**src/rtl/atc_lookup_ctrl.sv**
```systemverilog
// -----------------------------------------------------------------------------
// atc_lookup_ctrl
//
// Lookup/fill controller for the address translation cache. It sits in front
// of an external CAM tag store: it drives the CAM search pattern, qualifies
// CAM matches with its own per-entry valid bits, and returns the physical page
// frame from a parallel data array. On a miss it requests a table walk and
// writes the walked frame into the CAM and data array. The write goes either
// to a stale (matching but invalid) slot, or else to a round-robin victim.
//
// Ports
//   clk_i, rst_i      : clock, asynchronous active-high reset
//   flush_i           : invalidate all entries, reset the victim pointer
//   req_valid_i/_ready_o, req_tag_i             : request handshake, logical tag
//   rsp_valid_o/_ready_i, rsp_pa_o, rsp_hit_o,
//   rsp_fault_o                                 : response handshake and payload
//   walk_req_o, walk_tag_o                      : table walk request (level)
//   walk_ack_i, walk_pa_i, walk_fault_i         : walk completion (1-cycle pulse)
//   cam_pattern_o, cam_we_o, cam_wraddr_o       : CAM search/write port
//   cam_match_i, cam_found_i                    : CAM search result (combinational)
// -----------------------------------------------------------------------------
module atc_lookup_ctrl #(
   parameter int TAG_W = 32,
   parameter int DEPTH = 32,
   parameter int PA_W  = 24,
   parameter int IDX_W = $clog2(DEPTH)
) (
   input  logic             clk_i,
   input  logic             rst_i,
   input  logic             flush_i,

   input  logic             req_valid_i,
   output logic             req_ready_o,
   input  logic [TAG_W-1:0] req_tag_i,

   output logic             rsp_valid_o,
   input  logic             rsp_ready_i,
   output logic [PA_W-1:0]  rsp_pa_o,
   output logic             rsp_hit_o,
   output logic             rsp_fault_o,

   output logic             walk_req_o,
   output logic [TAG_W-1:0] walk_tag_o,
   input  logic             walk_ack_i,
   input  logic [PA_W-1:0]  walk_pa_i,
   input  logic             walk_fault_i,

   output logic [TAG_W-1:0] cam_pattern_o,
   output logic             cam_we_o,
   output logic [IDX_W-1:0] cam_wraddr_o,
   input  logic [IDX_W-1:0] cam_match_i,
   input  logic             cam_found_i
);

   typedef enum logic [2:0] {
      S_IDLE,
      S_LOOKUP,
      S_WALK,
      S_FILL,
      S_RESP
   } state_e;

   state_e             state_q;
   logic [TAG_W-1:0]   tag_q;
   logic [PA_W-1:0]    pa_q;
   logic               hit_q;
   logic               fault_q;
   logic [DEPTH-1:0]   valid_q, valid_d;
   logic [PA_W-1:0]    data_q [DEPTH];
   logic [IDX_W-1:0]   victim_q, victim_d;
   logic [IDX_W-1:0]   fill_idx_q;
   logic               fill_from_victim_q;

   // Registered handshake/strobe outputs.
   logic               req_ready_q;
   logic               rsp_valid_q;
   logic               walk_req_q;
   logic               cam_we_q;

   // A CAM match only counts if this controller still considers the slot valid.
   logic               lookup_hit;
   assign lookup_hit = cam_found_i & valid_q[cam_match_i];

   // Valid bits and victim pointer: a fill sets one bit and may advance the
   // victim; a coincident flush overrides both, so a flushed fill stays invalid.
   always_comb begin
      // NOTE: every variable assigned in always_comb gets a default first,
      // otherwise paths that skip an assignment infer a latch.
      valid_d  = valid_q;
      victim_d = victim_q;
      if (state_q == S_FILL) begin
         valid_d[fill_idx_q] = 1'b1;
         // Reusing a stale slot does not consume a victim; the pointer wraps
         // naturally because DEPTH is a power of two.
         if (fill_from_victim_q) begin
            victim_d = victim_q + 1'b1;
         end
      end
      if (flush_i) begin
         valid_d  = '0;
         victim_d = '0;
      end
   end

   // Control FSM with registered outputs.
   always_ff @(posedge clk_i or posedge rst_i) begin
      if (rst_i) begin
         state_q            <= S_IDLE;
         tag_q              <= '0;
         pa_q               <= '0;
         hit_q              <= 1'b0;
         fault_q            <= 1'b0;
         valid_q            <= '0;
         victim_q           <= '0;
         fill_idx_q         <= '0;
         fill_from_victim_q <= 1'b0;
         req_ready_q        <= 1'b1;
         rsp_valid_q        <= 1'b0;
         walk_req_q         <= 1'b0;
         cam_we_q           <= 1'b0;
      end else begin
         // NOTE: sequential state uses non-blocking assignments so every
         // register samples pre-edge values; e.g. a LOOKUP coinciding with a
         // flush still reads the old valid bits.
         valid_q  <= valid_d;
         victim_q <= victim_d;
         case (state_q)
            S_IDLE: begin
               if (req_valid_i) begin
                  tag_q       <= req_tag_i;
                  hit_q       <= 1'b0;
                  fault_q     <= 1'b0;
                  req_ready_q <= 1'b0;
                  state_q     <= S_LOOKUP;
               end
            end
            S_LOOKUP: begin
               if (lookup_hit) begin
                  pa_q        <= data_q[cam_match_i];
                  hit_q       <= 1'b1;
                  rsp_valid_q <= 1'b1;
                  state_q     <= S_RESP;
               end else begin
                  // A matching-but-invalid slot is reused so the CAM never
                  // holds the same tag twice.
                  fill_idx_q         <= cam_found_i ? cam_match_i : victim_q;
                  fill_from_victim_q <= ~cam_found_i;
                  walk_req_q         <= 1'b1;
                  state_q            <= S_WALK;
               end
            end
            S_WALK: begin
               if (walk_ack_i) begin
                  walk_req_q <= 1'b0;
                  if (walk_fault_i) begin
                     fault_q     <= 1'b1;
                     pa_q        <= '0;
                     rsp_valid_q <= 1'b1;
                     state_q     <= S_RESP;
                  end else begin
                     pa_q     <= walk_pa_i;
                     cam_we_q <= 1'b1;
                     state_q  <= S_FILL;
                  end
               end
            end
            S_FILL: begin
               cam_we_q    <= 1'b0;
               rsp_valid_q <= 1'b1;
               state_q     <= S_RESP;
            end
            S_RESP: begin
               if (rsp_ready_i) begin
                  rsp_valid_q <= 1'b0;
                  req_ready_q <= 1'b1;
                  state_q     <= S_IDLE;
               end
            end
            default: begin
               state_q <= S_IDLE;
            end
         endcase
      end
   end

   // Data array: written in the single FILL cycle, alongside the CAM write.
   // NOTE: the storage array has no reset; an entry is only read after its
   // valid bit is set, and valid bits are reset.
   always_ff @(posedge clk_i) begin
      if (state_q == S_FILL) begin
         data_q[fill_idx_q] <= pa_q;
      end
   end

   assign req_ready_o   = req_ready_q;
   assign rsp_valid_o   = rsp_valid_q;
   assign rsp_pa_o      = pa_q;
   assign rsp_hit_o     = hit_q;
   assign rsp_fault_o   = fault_q;
   assign walk_req_o    = walk_req_q;
   assign walk_tag_o    = tag_q;
   assign cam_pattern_o = tag_q;
   assign cam_we_o      = cam_we_q;
   assign cam_wraddr_o  = fill_idx_q;

endmodule

```
**config.mk**
```make
export PLATFORM = asap7
export DESIGN_NAME = atc_lookup_ctrl
export DESIGN_NICKNAME = d
export VERILOG_FILES = /design/src/rtl/atc_lookup_ctrl.sv
export SDC_FILE = /design/constraint.sdc
export NUM_CORES = 1
export LEC_CHECK = 0
export BUFFER_PORTS_ARGS = -buffer_cell BUFx2_ASAP7_75t_R
export CAP_MARGIN = 5
export CORE_MARGIN = 1
export CORE_UTILIZATION = 55
export CORNER = TC
export DETAILED_ROUTE_END_ITERATION = 10
export PLACE_DENSITY = 0.78
export RECOVER_POWER = 100
export SETUP_SLACK_MARGIN = 10.0
export SYNTH_ARGS = -nofsm -noshare
export SYNTH_HDL_FRONTEND = slang
export SYNTH_SLANG_ARGS = --single-unit
```
**constraint.sdc**
```tcl
# times in ps, capacitances in fF
create_clock -name clk_i -period 720 [get_ports clk_i]
set_input_delay 144 -clock clk_i [delete_from_list [all_inputs] [get_ports clk_i]]
set_output_delay 144 -clock clk_i [all_outputs]
set_load 1 [all_outputs]
```
# Word level (Yosys, flattened, before mapping)
# Memory sizes are Yosys's and may differ from the RTL's.
# Cells that the tools add are included.
# totals
reg_bits	108
latch_bits	0
ramBits	768
romBits	0
inputBits	69
out_inout_bits	99
word_cells	92
memories	1
# op_classes
n_addsub	1
mul	0
div	0
order_cmp	3
eq_ne	11
shifts	0
muxes	38
n_bitwise	4
reduce_logical	21
# memory_table
name	words	width	read_ports	rd_clocked_by_memory_dff	wr	line	rtl
data_q	32	24	1	0	1	69	logic [PA_W-1:0] data_q [DEPTH];
# ops
cell	n
$mux W24	3
$mux W32	2
$pmux W24 S2	1
$or A32 B32 Y32	1
$mux W5	4
$reduce_and A3 Y1	6
$mux W3	5
$pmux W3 S5	1
$mux W1	14
$ne A2 B2 Y1 const B	7
$reduce_bool A2 Y1	7
$lt A5 B6 Y1 const B	2
$pmux W1 S2	5
$eq A3 B2 Y1 const B	2
$reduce_and A2 Y1	3
$add A5 B1 Y5 const B	1
$bmux W1 S5	1
$demux W1 S5	1
$ge A5 B1 Y1 const B	1
$reduce_and A5 Y1	1
$pmux W1 S4	1
$reduce_and A4 Y1	1
$reduce_bool A4 Y1	1
$eq A3 B1 Y1 const B	1
other kinds (5)	6

# Logic depth before layout (Yosys ltp)
# Gate-level depths: netlist of the first run.
# depth
depth_word	7
depth_mapped	11

# Worst setup path before layout of the first run
# OpenSTA, ideal clock, no wires.
# synth_timing
kind	in2reg
startpoint	in cam_match_i[1]
endpoint	reg pa_q[12] (netlist: rsp_pa_o[12])
arrival_ps	388.1
required_time_ps	697.6
path_slack_ps	309.6
path_stages	9
n_path_buf	4
cell_sequence	BUFx3 > BUFx4f > BUFx4f > NAND2x1 > BUFx2 > OA22x2 > OA211x2 > OA33x2 > AOI21x1
# synth_between
elab_chain_len	5
# synth_lines
element	line	rtl
from (decl)	51	input logic [IDX_W-1:0] cam_match_i,
$bmux W1 S5	82	assign lookup_hit = cam_found_i & valid_q[cam_match_i];
$mux W1 (not written as such)	82	
$and A1 B1 Y1	82	
$ne A2 B2 Y1 (no line)	n/a	
$reduce_and A3 Y1 (no line)	n/a	
to (signal assigned)	139	pa_q <= data_q[cam_match_i];
to (signal assigned)	161	pa_q <= walk_pa_i;
to (decl)	65	logic [PA_W-1:0] pa_q;
# Parallel ways exist; a longest one is shown, timed or not. The select of a mux whose other input is x is not followed.
# A chain may end at the register's enable or synchronous reset.

# Final worst setup path of the first run
# layout_timing
startpoint	reg state_q[2]
endpoint	mem data_q[13][18]
# layout_between
elab_chain_len	3
# layout_lines
element	line	rtl
from (decl)	63	state_e state_q;
from (signal assigned)	108	state_q <= S_IDLE;
from (signal assigned)	134	state_q <= S_LOOKUP;
from (signal assigned)	142	state_q <= S_RESP;
$eq A3 B2 Y1	190	if (state_q == S_FILL) begin
$mux W1	190	
$mux W1 (not written as such)	191	data_q[fill_idx_q] <= pa_q;
to (decl)	69	
# No other way between the ends.

==> reports/results.tsv, run 1 <==
stage	metric	value	unit
floorplanning	Starting Density	0.555	
power_and_ir_drop	Power per Cell Area	7950	nW/µm²
timing	unrepaired setup endpoints after global routing	no	
setup_path	CP Capture Type	register	
clock_tree	clk sink count	876	
global_route	first-pass GRT wire length	20.9	mm
timing	final worst-path cycle share	0.784	
power_and_ir_drop	switching share of power	0.304	
setup_path	CP cell instances	INVx1 -> OR3x1 -> OR3x1 -> BUFx2 -> NOR2x1 -> OA21x2	
floorplanning	Die Ht	35.2	µm
detailed_routing	DRT Pass-1 Iters	4	
global_route	grt M4 use	0.0277	
outcome	status	complete, but fails checks	
power_and_ir_drop	Peak VDD IR	3290	µV
floorplanning	die area	1240	µm²
setup_path	startpoint types	register	
logic_synthesis	Avg Inst Size Synth	0.130	µm²
setup_path	kind of critical path	reg2reg	
layout	commonest cells after routing, fill and taps aside	OA21x2 (855), DFFHQNx1 (768), NAND2x1 (765)	
timing	Fmax	1770	MHz
layout	layout cell share with drive strength beyond 1	0.370	
clock_tree	post-CTS setup buffer count	0	
setup_path	cell mode on critical path	OR3x1	
placement	port bufs	167	
power_and_ir_drop	Psw	1.51	mW
power_and_ir_drop	Tot Pwr	4.96	mW
logic_synthesis	Synth Instances	4667	
global_route	GRT overflow	0	
detailed_routing	detailed-route DRC error count	0	
global_route	M2 Usage GRT	0.327	
layout	ANT cells	0	
logic_synthesis	Syn. warnings	1	
global_route	vias in the first global route	35700	
floorplanning	I/O Pins	168	
min_path	HP Class	reg2reg	
timing	fin crit period	564	ps
setup_path	Crit path largest cell delay	173	ps
timing	Slew headroom	-0.521	
logic_synthesis	synthesis-stage register bit count	876	
clock_tree	CTS Buf Count	46	
layout	Post-Layout Cell Count	4959	
timing	Hold Fails Final Rpt	0	
clock_tree	H-Tree Depth	2	
outcome	failing checks	capacitance limit, slew limit	
layout	Fillers	5549	
setup_path	Worst path slowest cell	NOR2x1	
detailed_routing	DRT iter0 DRCs	1194	
setup_path	delay-heaviest family, CP	simple AND/OR/NAND/NOR gates	
timing	final setup violation count	0	
clock_tree	Post-CTS Resized	0	
logic_synthesis	number of distinct library cells after synthesis	35	
setup_path	Crit Path Max Fanout	53	
timing	Final Skew	12.1	ps
timing	Slew Limit Fails	72	
detailed_routing	wire per inst	2.86	µm
detailed_routing	M4 routed WL	1.73	mm
timing	Sum Neg Setup Slack	0	ps
detailed_routing	Final ANT Viol Nets	0	
global_route	busiest grt layer	M2	
power_and_ir_drop	Clk pwr share	0.220	
power_and_ir_drop	cell internal pwr	3.45	mW
placement	Detail Placement HPWL	8.92	mm
layout	Synth-to-Final Area Change	3.15	%
clock_tree	later-pin clock latency in the skew report	105	ps
timing	slew at the pin closest to its max-slew limit	487	ps
clock_tree	clk root buf	BUFx8	
power_and_ir_drop	Combinational Power Share	0.322	
clock_tree	post-cts hold buffer count	0	
detailed_routing	DR vias	42200	
setup_path	CP arrival	655	ps
placement	RePlAce Congestion	0.598	
clock_tree	CTS tree	built	
placement	placed insts	4875	
detailed_routing	drt total wl	14.2	mm
detailed_routing	DR vias/cell	8.51	
floorplanning	row count	122	
power_and_ir_drop	Leak	600	nW
logic_synthesis	area of the mapped netlist	605	µm²
global_route	largest net degree at the start of global routing	104	
detailed_routing	M2 wire length	5.16	mm
clock_tree	CTS max path bufs	3	
global_route	total global-route track usage	0.134	
setup_path	Required @ worst endpoint	811	ps
power_and_ir_drop	Sequential Power Share	0.458	
logic_synthesis	register area share after synthesis	0.438	
detailed_routing	WL M3	6.86	mm
floorplanning	Core ar.	1090	µm²
clock_tree	clock slew at reported path FFs	17	ps
job	total of max-cap violations	1	
layout	Layout Nets	4686	
global_route	M3 Track Usage GR	0.271	
layout	commonest non-fill, non-tap cell in the layout	OA21x2	
floorplanning	DIE WIDTH	35.2	µm
setup_path	Crit path buffers/inverters	2	
## through the flow
step	area, µm²	setup WS [ps]	utilization	hold WS (ps)
5_1_grt	624	144	0.572	52.6
2_1_floorplan	609	164	-	55.3
4_1_cts	625	228	0.573	54.2
6_report	624	156	0.572	56.7
3_3_place_gp	604	177	0.554	57.6
3_5_place_dp	604	178	0.554	57.6
## state kept, by name, summed over array words and instances, names as in the netlist, 3 cells and up
| register | flops |
|---|---|
| victim_q | 5 |
| cam_pattern_o | 32 |
| valid_q | 32 |
| cam_wraddr_o | 5 |
| state_q | 3 |
| data_q | 768 |
| rsp_pa_o | 24 |
## per-layer routing
metal  vias to the layer above  share of wire
M7                           -              0
M6                           0              0
M5                           0          0.029
M4                         287           0.12
M3                        2972           0.48
M2                       23600           0.36
M1                       15400              -
## synthesized netlist by cell type (all sizes together)
master / count / area (µm²)
OAI22: 1 / 0.146
OA22: 24 / 3.50
AO21: 397 / 34.7
NAND2: 765 / 66.9
AOI21: 57 / 6.65
OAI21: 27 / 3.15
NOR2: 55 / 4.81
TIEHI: 1 / 0.0437
OA222: 1 / 0.175
DFFASRHQN: 108 / 40.9
OA211: 238 / 27.8
XNOR2: 1 / 0.160
INV: 385 / 16.9
AOI221: 1 / 0.204
AND2: 152 / 13.3
OA33: 28 / 4.08
AO222: 23 / 4.02
NOR3: 1 / 0.160
OA21: 855 / 87.3
AOI22: 1 / 0.146
AND4: 3 / 0.306
OR2: 41 / 3.59
AO221: 1 / 0.146
OR4: 27 / 2.76
OR3: 163 / 14.3
AND3: 43 / 3.78
DFFHQN: 768 / 224
AOI211: 24 / 4.20
BUF: 476 / 36.6
## power by group through the flow
stage / clock network, mW / registers, mW / logic, mW
after floorplan: 0 / 2.30 / 1.38
after global placement: 0 / 2.32 / 1.58
after detailed placement: 0 / 2.32 / 1.59
after CTS: 1.09 / 2.27 / 1.60
after global routing: 1.13 / 2.28 / 1.67
final: 1.09 / 2.27 / 1.60
## path summary, 6_finish.rpt
| check | slack (ps) | cells after the start | from | endpoint |
|---|---|---|---|---|
| hold reg to reg | 57 | 1 | rsp_valid_o | rsp_valid_o |
| max in group asynchronous | 328 | 3 | rst_i | valid_q[11] |
| hold / removal | 57 | 1 | rsp_valid_o | rsp_valid_o |
| setup reg to reg | 156 | 6 | state_q[2] | data_q[13][18] |
| setup / recovery | 156 | 6 | state_q[2] | data_q[13][18] |
| min in group asynchronous | 153 | 2 | rst_i | cam_pattern_o[2] |
## layout make-up
class                      instances  area [µm²]  share of cell area
multi-input combinational       2929         286               0.459
sequential                       876         265               0.425
clock buffer                      77        19.9              0.0319
timing repair buffer             271        21.4              0.0344
clock inverter                     7       0.685             0.00110
tap                              306        8.92              0.0143
inverter                         385        16.9              0.0271
tie                              108        4.72             0.00757
## cell families (layout without fill, tap and decap cells)
family / Yosys count / after routing / synth area share
AO/OA/AOI/OAI: 1678 / 1678 / 0.291
XOR/XNOR: 1 / 1 / 0.000265
buffers and inverters: 861 / 740 / 0.0885
flip-flops: 876 / 876 / 0.438
other: 1 / 108 / 0.0000723
AND/OR/NAND/NOR: 1250 / 1250 / 0.182
Note: power is estimated with default switching activity, not from simulation.
==> run 2, diff against run 1 <==
- clock period: 720 -> 580 ps (I/O delays scaled with it)
==> run 2 against run 1 <==
The run ends with slew limit unresolved. Non-clock buffer count increased by 24. Fmax is 10% higher. Largest cell class unchanged. Setup slack lost 88 ps. First-iteration DRC count down 7.1%.
==> reports/results.tsv, run 2 (same netlist as run 1, synthesis figures left out) <==
stage	metric	value	unit	change
floorplanning	die area	1240	µm²	unchanged
layout	commonest cells after routing, fill and taps aside	OA21x2 (855), DFFHQNx1 (768), NAND2x1 (765)		
placement	port bufs	167		unchanged
floorplanning	Starting Density	0.555		unchanged
floorplanning	row count	122		unchanged
detailed_routing	DR vias	41700		-1.1%
power_and_ir_drop	cell internal pwr	4.26	mW	+23%
min_path	HP Class	in2reg		
layout	ANT cells	0		unchanged
timing	Hold WS	30.2	ps	-26.6 ps
timing	unrepaired setup endpoints after global routing	no		
clock_tree	H-Tree Depth	2		unchanged
timing	Hold Fails Final Rpt	0		unchanged
detailed_routing	detailed-route DRC error count	0		unchanged
power_and_ir_drop	Power per Cell Area	9760	nW/µm²	+23%
clock_tree	CTS max path bufs	3		unchanged
layout	layout cell share with drive strength beyond 1	0.373		+0.00307
floorplanning	Core ar.	1090	µm²	unchanged
timing	Sum Neg Setup Slack	0	ps	unchanged
clock_tree	clk sink count	876		unchanged
timing	Slew Limit Fails	35		-51%
outcome	failing checks	slew limit		
detailed_routing	DRT Pass-1 Iters	4		unchanged
floorplanning	Die Ht	35.2	µm	unchanged
floorplanning	I/O Pins	168		unchanged
clock_tree	CTS tree	built		
detailed_routing	drt total wl	13.8	mm	-2.8%
layout	Biggest register	data_q		
placement	Detail Placement HPWL	8.79	mm	-1.5%
timing	Slew headroom	-0.220		+0.301
power_and_ir_drop	Clk pwr share	0.216		-0.004
timing	final worst-path cycle share	0.883		+0.0996
clock_tree	later-pin clock latency in the skew report	106	ps	about the same
setup_path	kind of critical path	reg2reg		
placement	RePlAce Congestion	0.597		-0.20%
detailed_routing	DR vias/cell	8.37		-1.6%
timing	Fmax	1950	MHz	+10%
floorplanning	DIE WIDTH	35.2	µm	unchanged
detailed_routing	DRT iter0 DRCs	1109		-7.1%
power_and_ir_drop	switching share of power	0.302		-0.00189
layout	Core Util, Final	0.573		+0.00128
setup_path	Required @ worst endpoint	666	ps	-145 ps
timing	final setup violation count	0		unchanged
global_route	total global-route track usage	0.130		-0.00346
clock_tree	CTS Buf Count	47		+2.2%
timing	Final Skew	10.8	ps	-1.23 ps
layout	design area	625	µm²	+0.22%
layout	Layout Nets	4711		+0.53%
clock_tree	clock slew at reported path FFs	20	ps	+3 ps
power_and_ir_drop	Peak VDD IR	4330	µV	+32%
power_and_ir_drop	Psw	1.84	mW	+22%
setup_path	worst reg-to-reg setup slack	68	ps	-88 ps
clock_tree	post-cts hold buffer count	0		unchanged
global_route	vias in the first global route	36300		+1.7%
clock_tree	Post-CTS Resized	0		unchanged
global_route	first-pass GRT wire length	20.5	mm	-1.7%
power_and_ir_drop	Leak	602	nW	+0.33%
placement	DP Area	607	µm²	+0.51%
outcome	status	complete, but fails checks		
setup_path	startpoint types	register		
setup_path	Crit Path Max Fanout	27		-49%
global_route	GRT overflow	0		unchanged
timing	slew at the pin closest to its max-slew limit	390	ps	-96.4 ps
setup_path	CP Capture Type	register		
clock_tree	post-CTS setup buffer count	0		unchanged
layout	Synth-to-Final Area Change	3.39	%	
power_and_ir_drop	Sequential Power Share	0.462		+0.004
setup_path	CP arrival	598	ps	-57 ps
job	total of max-cap violations	0		-1
power_and_ir_drop	Combinational Power Share	0.321		about the same
detailed_routing	wire per inst	2.76	µm	-3.3%
layout	commonest non-fill, non-tap cell in the layout	OA21x2		
timing	fin crit period	512	ps	-52.0 ps
clock_tree	clk root buf	BUFx8		
global_route	largest net degree at the start of global routing	101		-2.9%
detailed_routing	Final ANT Viol Nets	0		unchanged
layout	Largest register FFs	768		unchanged
-- run 2: cell types whose count changed in the layout (fill, tap and decap cells not counted), sizes merged --
cell,delta
BUF,+27
INV,-1
-- run 2: power by group through the flow --
stage / clock network, mW / registers (mW) / logic, mW
after floorplan: 0 / 2.86 / 1.71
after global placement: 0 / 2.88 / 1.94
after detailed placement: 0 / 2.88 / 1.95
after CTS: 1.32 / 2.82 / 1.96
after global routing: 1.37 / 2.84 / 2.05
final: 1.32 / 2.82 / 1.96
-- run 2: area by class of cell --
class,instances,area [µm²]
clock inverters,6,0.394
inverters,385,16.9
well taps,306,8.92
repair buffers,295,23.5
flip-flops and latches,876,265
multi-input cells,2929,286
fillers,5553,465
clock buffers,80,19.6
tie cells,108,4.72
-- run 2: critical path: stages (launching register included) --
cell and delay, ps:
DFFASRHQNx1 74, INVx1 38, OR3x1 54, OR3x1 85, OR2x2 77, BUFx2 80, NAND2x1 28, OA21x2 25
-- run 2: metal layers --
layer | GRT usage | wire length, µm
M6 | 0 | 0
M2 | 0.315 | 5040
M4 | 0.0230 | 1560
M3 | 0.272 | 6800
M5 | 0.0236 | 371
M7 | 0 | 0
-- run 2: worst paths after layout --
check	from	to	cells past startpoint
setup reg to reg	state_q[2]	data_q[25][22]	7
setup / recovery	state_q[2]	data_q[25][22]	7
hold reg to reg	rsp_valid_o	rsp_valid_o	1
max in group asynchronous	rst_i	valid_q[26]	3
hold / removal	req_tag_i[13]	cam_pattern_o[13]	2
min in group asynchronous	rst_i	cam_pattern_o[31]	2
-- run 2: through the flow --
stage	power, mW	setup slack (ps)	cells
3_5_place_dp	4.84	83.8	4899
4_1_cts	6.11	134	4985
3_3_place_gp	4.82	88.6	4899
6_report	6.10	67.6	4985
5_1_grt	6.25	60.9	4985
2_1_floorplan	4.57	52.4	4774
==> run 3, diff against run 2 <==
--- a/config.mk
+++ b/config.mk
@@ -13,2 +13,3 @@
 export DETAILED_ROUTE_END_ITERATION = 10
+export GPL_ROUTABILITY_DRIVEN = 1
 export PLACE_DENSITY = 0.78
==> constraint.sdc (replaced) <==
# times in ps, capacitances in fF
create_clock -name clk_i -period 580 [get_ports clk_i]
set_input_delay 29 -clock clk_i [delete_from_list [all_inputs] [get_ports clk_i]]
set_output_delay 29 -clock clk_i [all_outputs]
set_load 1 [all_outputs]
==> run 3 against run 2 <==
The flow still finishes with violations (slew limit). Sequential cell count did not move. First-iteration DRC count down 6.7%. Sequential power barely moved. Routed wire length grew 0.93%. Setup slack better by 1.7 ps.
==> reports/results.tsv, run 3 (same netlist as run 1, synthesis figures left out) <==
stage	metric	value	unit	change
outcome	status	complete, but fails checks		
outcome	failing checks	slew limit		
setup_path	FF-to-FF path depth	7		unchanged
layout	Layout Nets	4901		+4.0%
clock_tree	clk root buf	BUFx8		
floorplanning	die area	1240	µm²	unchanged
detailed_routing	detailed-route DRC error count	0		unchanged
global_route	total global-route track usage	0.131		+0.00111
timing	Sum Neg Setup Slack	0	ps	unchanged
layout	design area	639	µm²	+2.2%
detailed_routing	drt total wl	13.9	mm	+0.93%
global_route	first-pass GRT wire length	20.9	mm	+1.9%
detailed_routing	DRT Pass-1 Iters	4		unchanged
timing	Slew Limit Fails	91		+160%
clock_tree	clk sink count	876		unchanged
layout	Post-Layout Cell Count	5175		+3.8%
timing	Fmax	1960	MHz	+0.34%
setup_path	r2r startpoint	state_q[2]		
setup_path	Critical R2R Capture	data_q[12][11]		
layout	Synth-to-Final Area Change	5.62	%	
timing	slew at the pin closest to its max-slew limit	420	ps	+29.3 ps
timing	Hold Fails Final Rpt	0		unchanged
setup_path	worst reg-to-reg setup slack	73	ps	+6 ps
detailed_routing	DRT iter0 DRCs	1035		-6.7%
timing	Final Skew	12.3	ps	+1.44 ps
setup_path	Setup crit start	cam_match_i[0]		
floorplanning	DIE WIDTH	35.2	µm	unchanged
timing	Hold WS	4.02	ps	-26.1 ps
clock_tree	later-pin clock latency in the skew report	104	ps	-2 ps
layout	ANT cells	0		unchanged
clock_tree	CTS Buf Count	46		-2.1%
layout	Largest register FFs	768		unchanged
power_and_ir_drop	Peak VDD IR	4330	µV	about the same
setup_path	startpoint types	primary input		
global_route	largest net degree at the start of global routing	109		+7.9%
timing	unrepaired setup endpoints after global routing	no		
floorplanning	Die Ht	35.2	µm	unchanged
timing	final worst slack	69.4	ps	+1.75 ps
floorplanning	row count	122		unchanged
power_and_ir_drop	Tot Pwr	6.18	mW	+1.4%
placement	placed insts	4883		-0.33%
layout	commonest cells after routing, fill and taps aside	OA21x2 (855), DFFHQNx1 (768), NAND2x1 (765)		
clock_tree	CTS tree	built		
setup_path	CP arrival	585	ps	-13 ps
placement	pre-CTS setup slack	118	ps	+34.0 ps
floorplanning	Core ar.	1090	µm²	unchanged
detailed_routing	wire per inst	2.69	µm	-2.8%
setup_path	Required @ worst endpoint	655	ps	-11 ps
layout	layout cell share with drive strength beyond 1	0.398		+0.0249
setup_path	kind of critical path	in2reg		
min_path	HP Class	in2reg		
floorplanning	Starting Density	0.555		unchanged
setup_path	Crit Path Max Fanout	100		+270%
placement	port bufs	167		unchanged
detailed_routing	DR vias/cell	8.29		-1.0%
clock_tree	Post-CTS Resized	0		unchanged
power_and_ir_drop	Leak	614	nW	+2.0%
global_route	vias in the first global route	37500		+3.3%
timing	fin crit period	511	ps	-1.75 ps
clock_tree	clock slew at reported path FFs	18	ps	-2 ps
timing	final setup violation count	0		unchanged
clock_tree	H-Tree Depth	2		unchanged
placement	DP Area	605	µm²	-0.34%
setup_path	Setup crit end	rsp_pa_o[8]		
detailed_routing	Final ANT Viol Nets	0		unchanged
clock_tree	CTS max path bufs	3		unchanged
setup_path	CP Capture Type	register		
timing	Slew headroom	-0.311		-0.0914
layout	commonest non-fill, non-tap cell in the layout	OA21x2		
detailed_routing	DR vias	42900		+2.8%
layout	Biggest register	data_q		
placement	RePlAce Congestion	0.589		-1.2%
power_and_ir_drop	Power per Cell Area	9680	nW/µm²	-0.79%
layout	Core Util, Final	0.586		+0.0124
job	total of max-cap violations	0		unchanged
floorplanning	I/O Pins	168		unchanged
timing	final worst-path cycle share	0.880		-0.00301
layout	Fillers	5400		-2.8%
global_route	GRT overflow	0		unchanged
placement	Detail Placement HPWL	8.59	mm	-2.3%
-- run 3: worst max-delay path, stage by stage --
cell	delay, ps
BUFx3	82
INVx5	99
BUFx2	110
AO21x1	45
AO21x1	24
OA21x2	25
OA211x2	36
OA33x2	38
AOI21x1	13
-- run 3: layout make-up --
cell class	instances	area, µm²	area share
tie	108	4.72	0.00740
sequential	876	265	0.415
tap	306	8.92	0.0140
clock buffer	81	19.7	0.0309
multi-input combinational	2929	286	0.448
inverter	385	16.9	0.0265
clock inverter	4	0.321	0.000502
timing repair buffer	486	36.9	0.0578
-- run 3: what timing repair did --
action	in CTS	in global routing
setup buffers	0	0
endpoints found under the hold margin	123	0
endpoints found under the setup margin	0	0
hold buffers	206	0
-- run 3: per-layer routing --
layer	global-route usage	wire, µm	up-vias
M4	0.0223	1600	317
M5	0.0259	405	0
M2	0.320	5060	23800
M6	0	0	0
M3	0.271	6830	2985
M7	0	0	-
M1	-	-	15800
-- run 3: report_power, final --
part	switching (mW)	leakage [nW]	total (mW)	internal, mW
clock	0.618	30.5	1.32	0.706
combinational	1.02	399	2.04	1.02
sequential	0.238	184	2.82	2.58
-- run 3: worst min-delay path by stage --
stage | start | cells past startpoint | to | slack (ps)
2_1_floorplan | req_tag_i[0] | 1 | cam_pattern_o[0] | 40
3_3_place_gp | rst_i | 2 | cam_pattern_o[1] | 54
3_5_place_dp | rst_i | 2 | cam_pattern_o[6] | 54
4_1_cts | rsp_ready_i | 6 | state_q[0] | 0.1
5_1_grt | walk_pa_i[11] | 6 | rsp_pa_o[11] | 0.8
6_report | cam_match_i[4] | 4 | rsp_pa_o[20] | 4
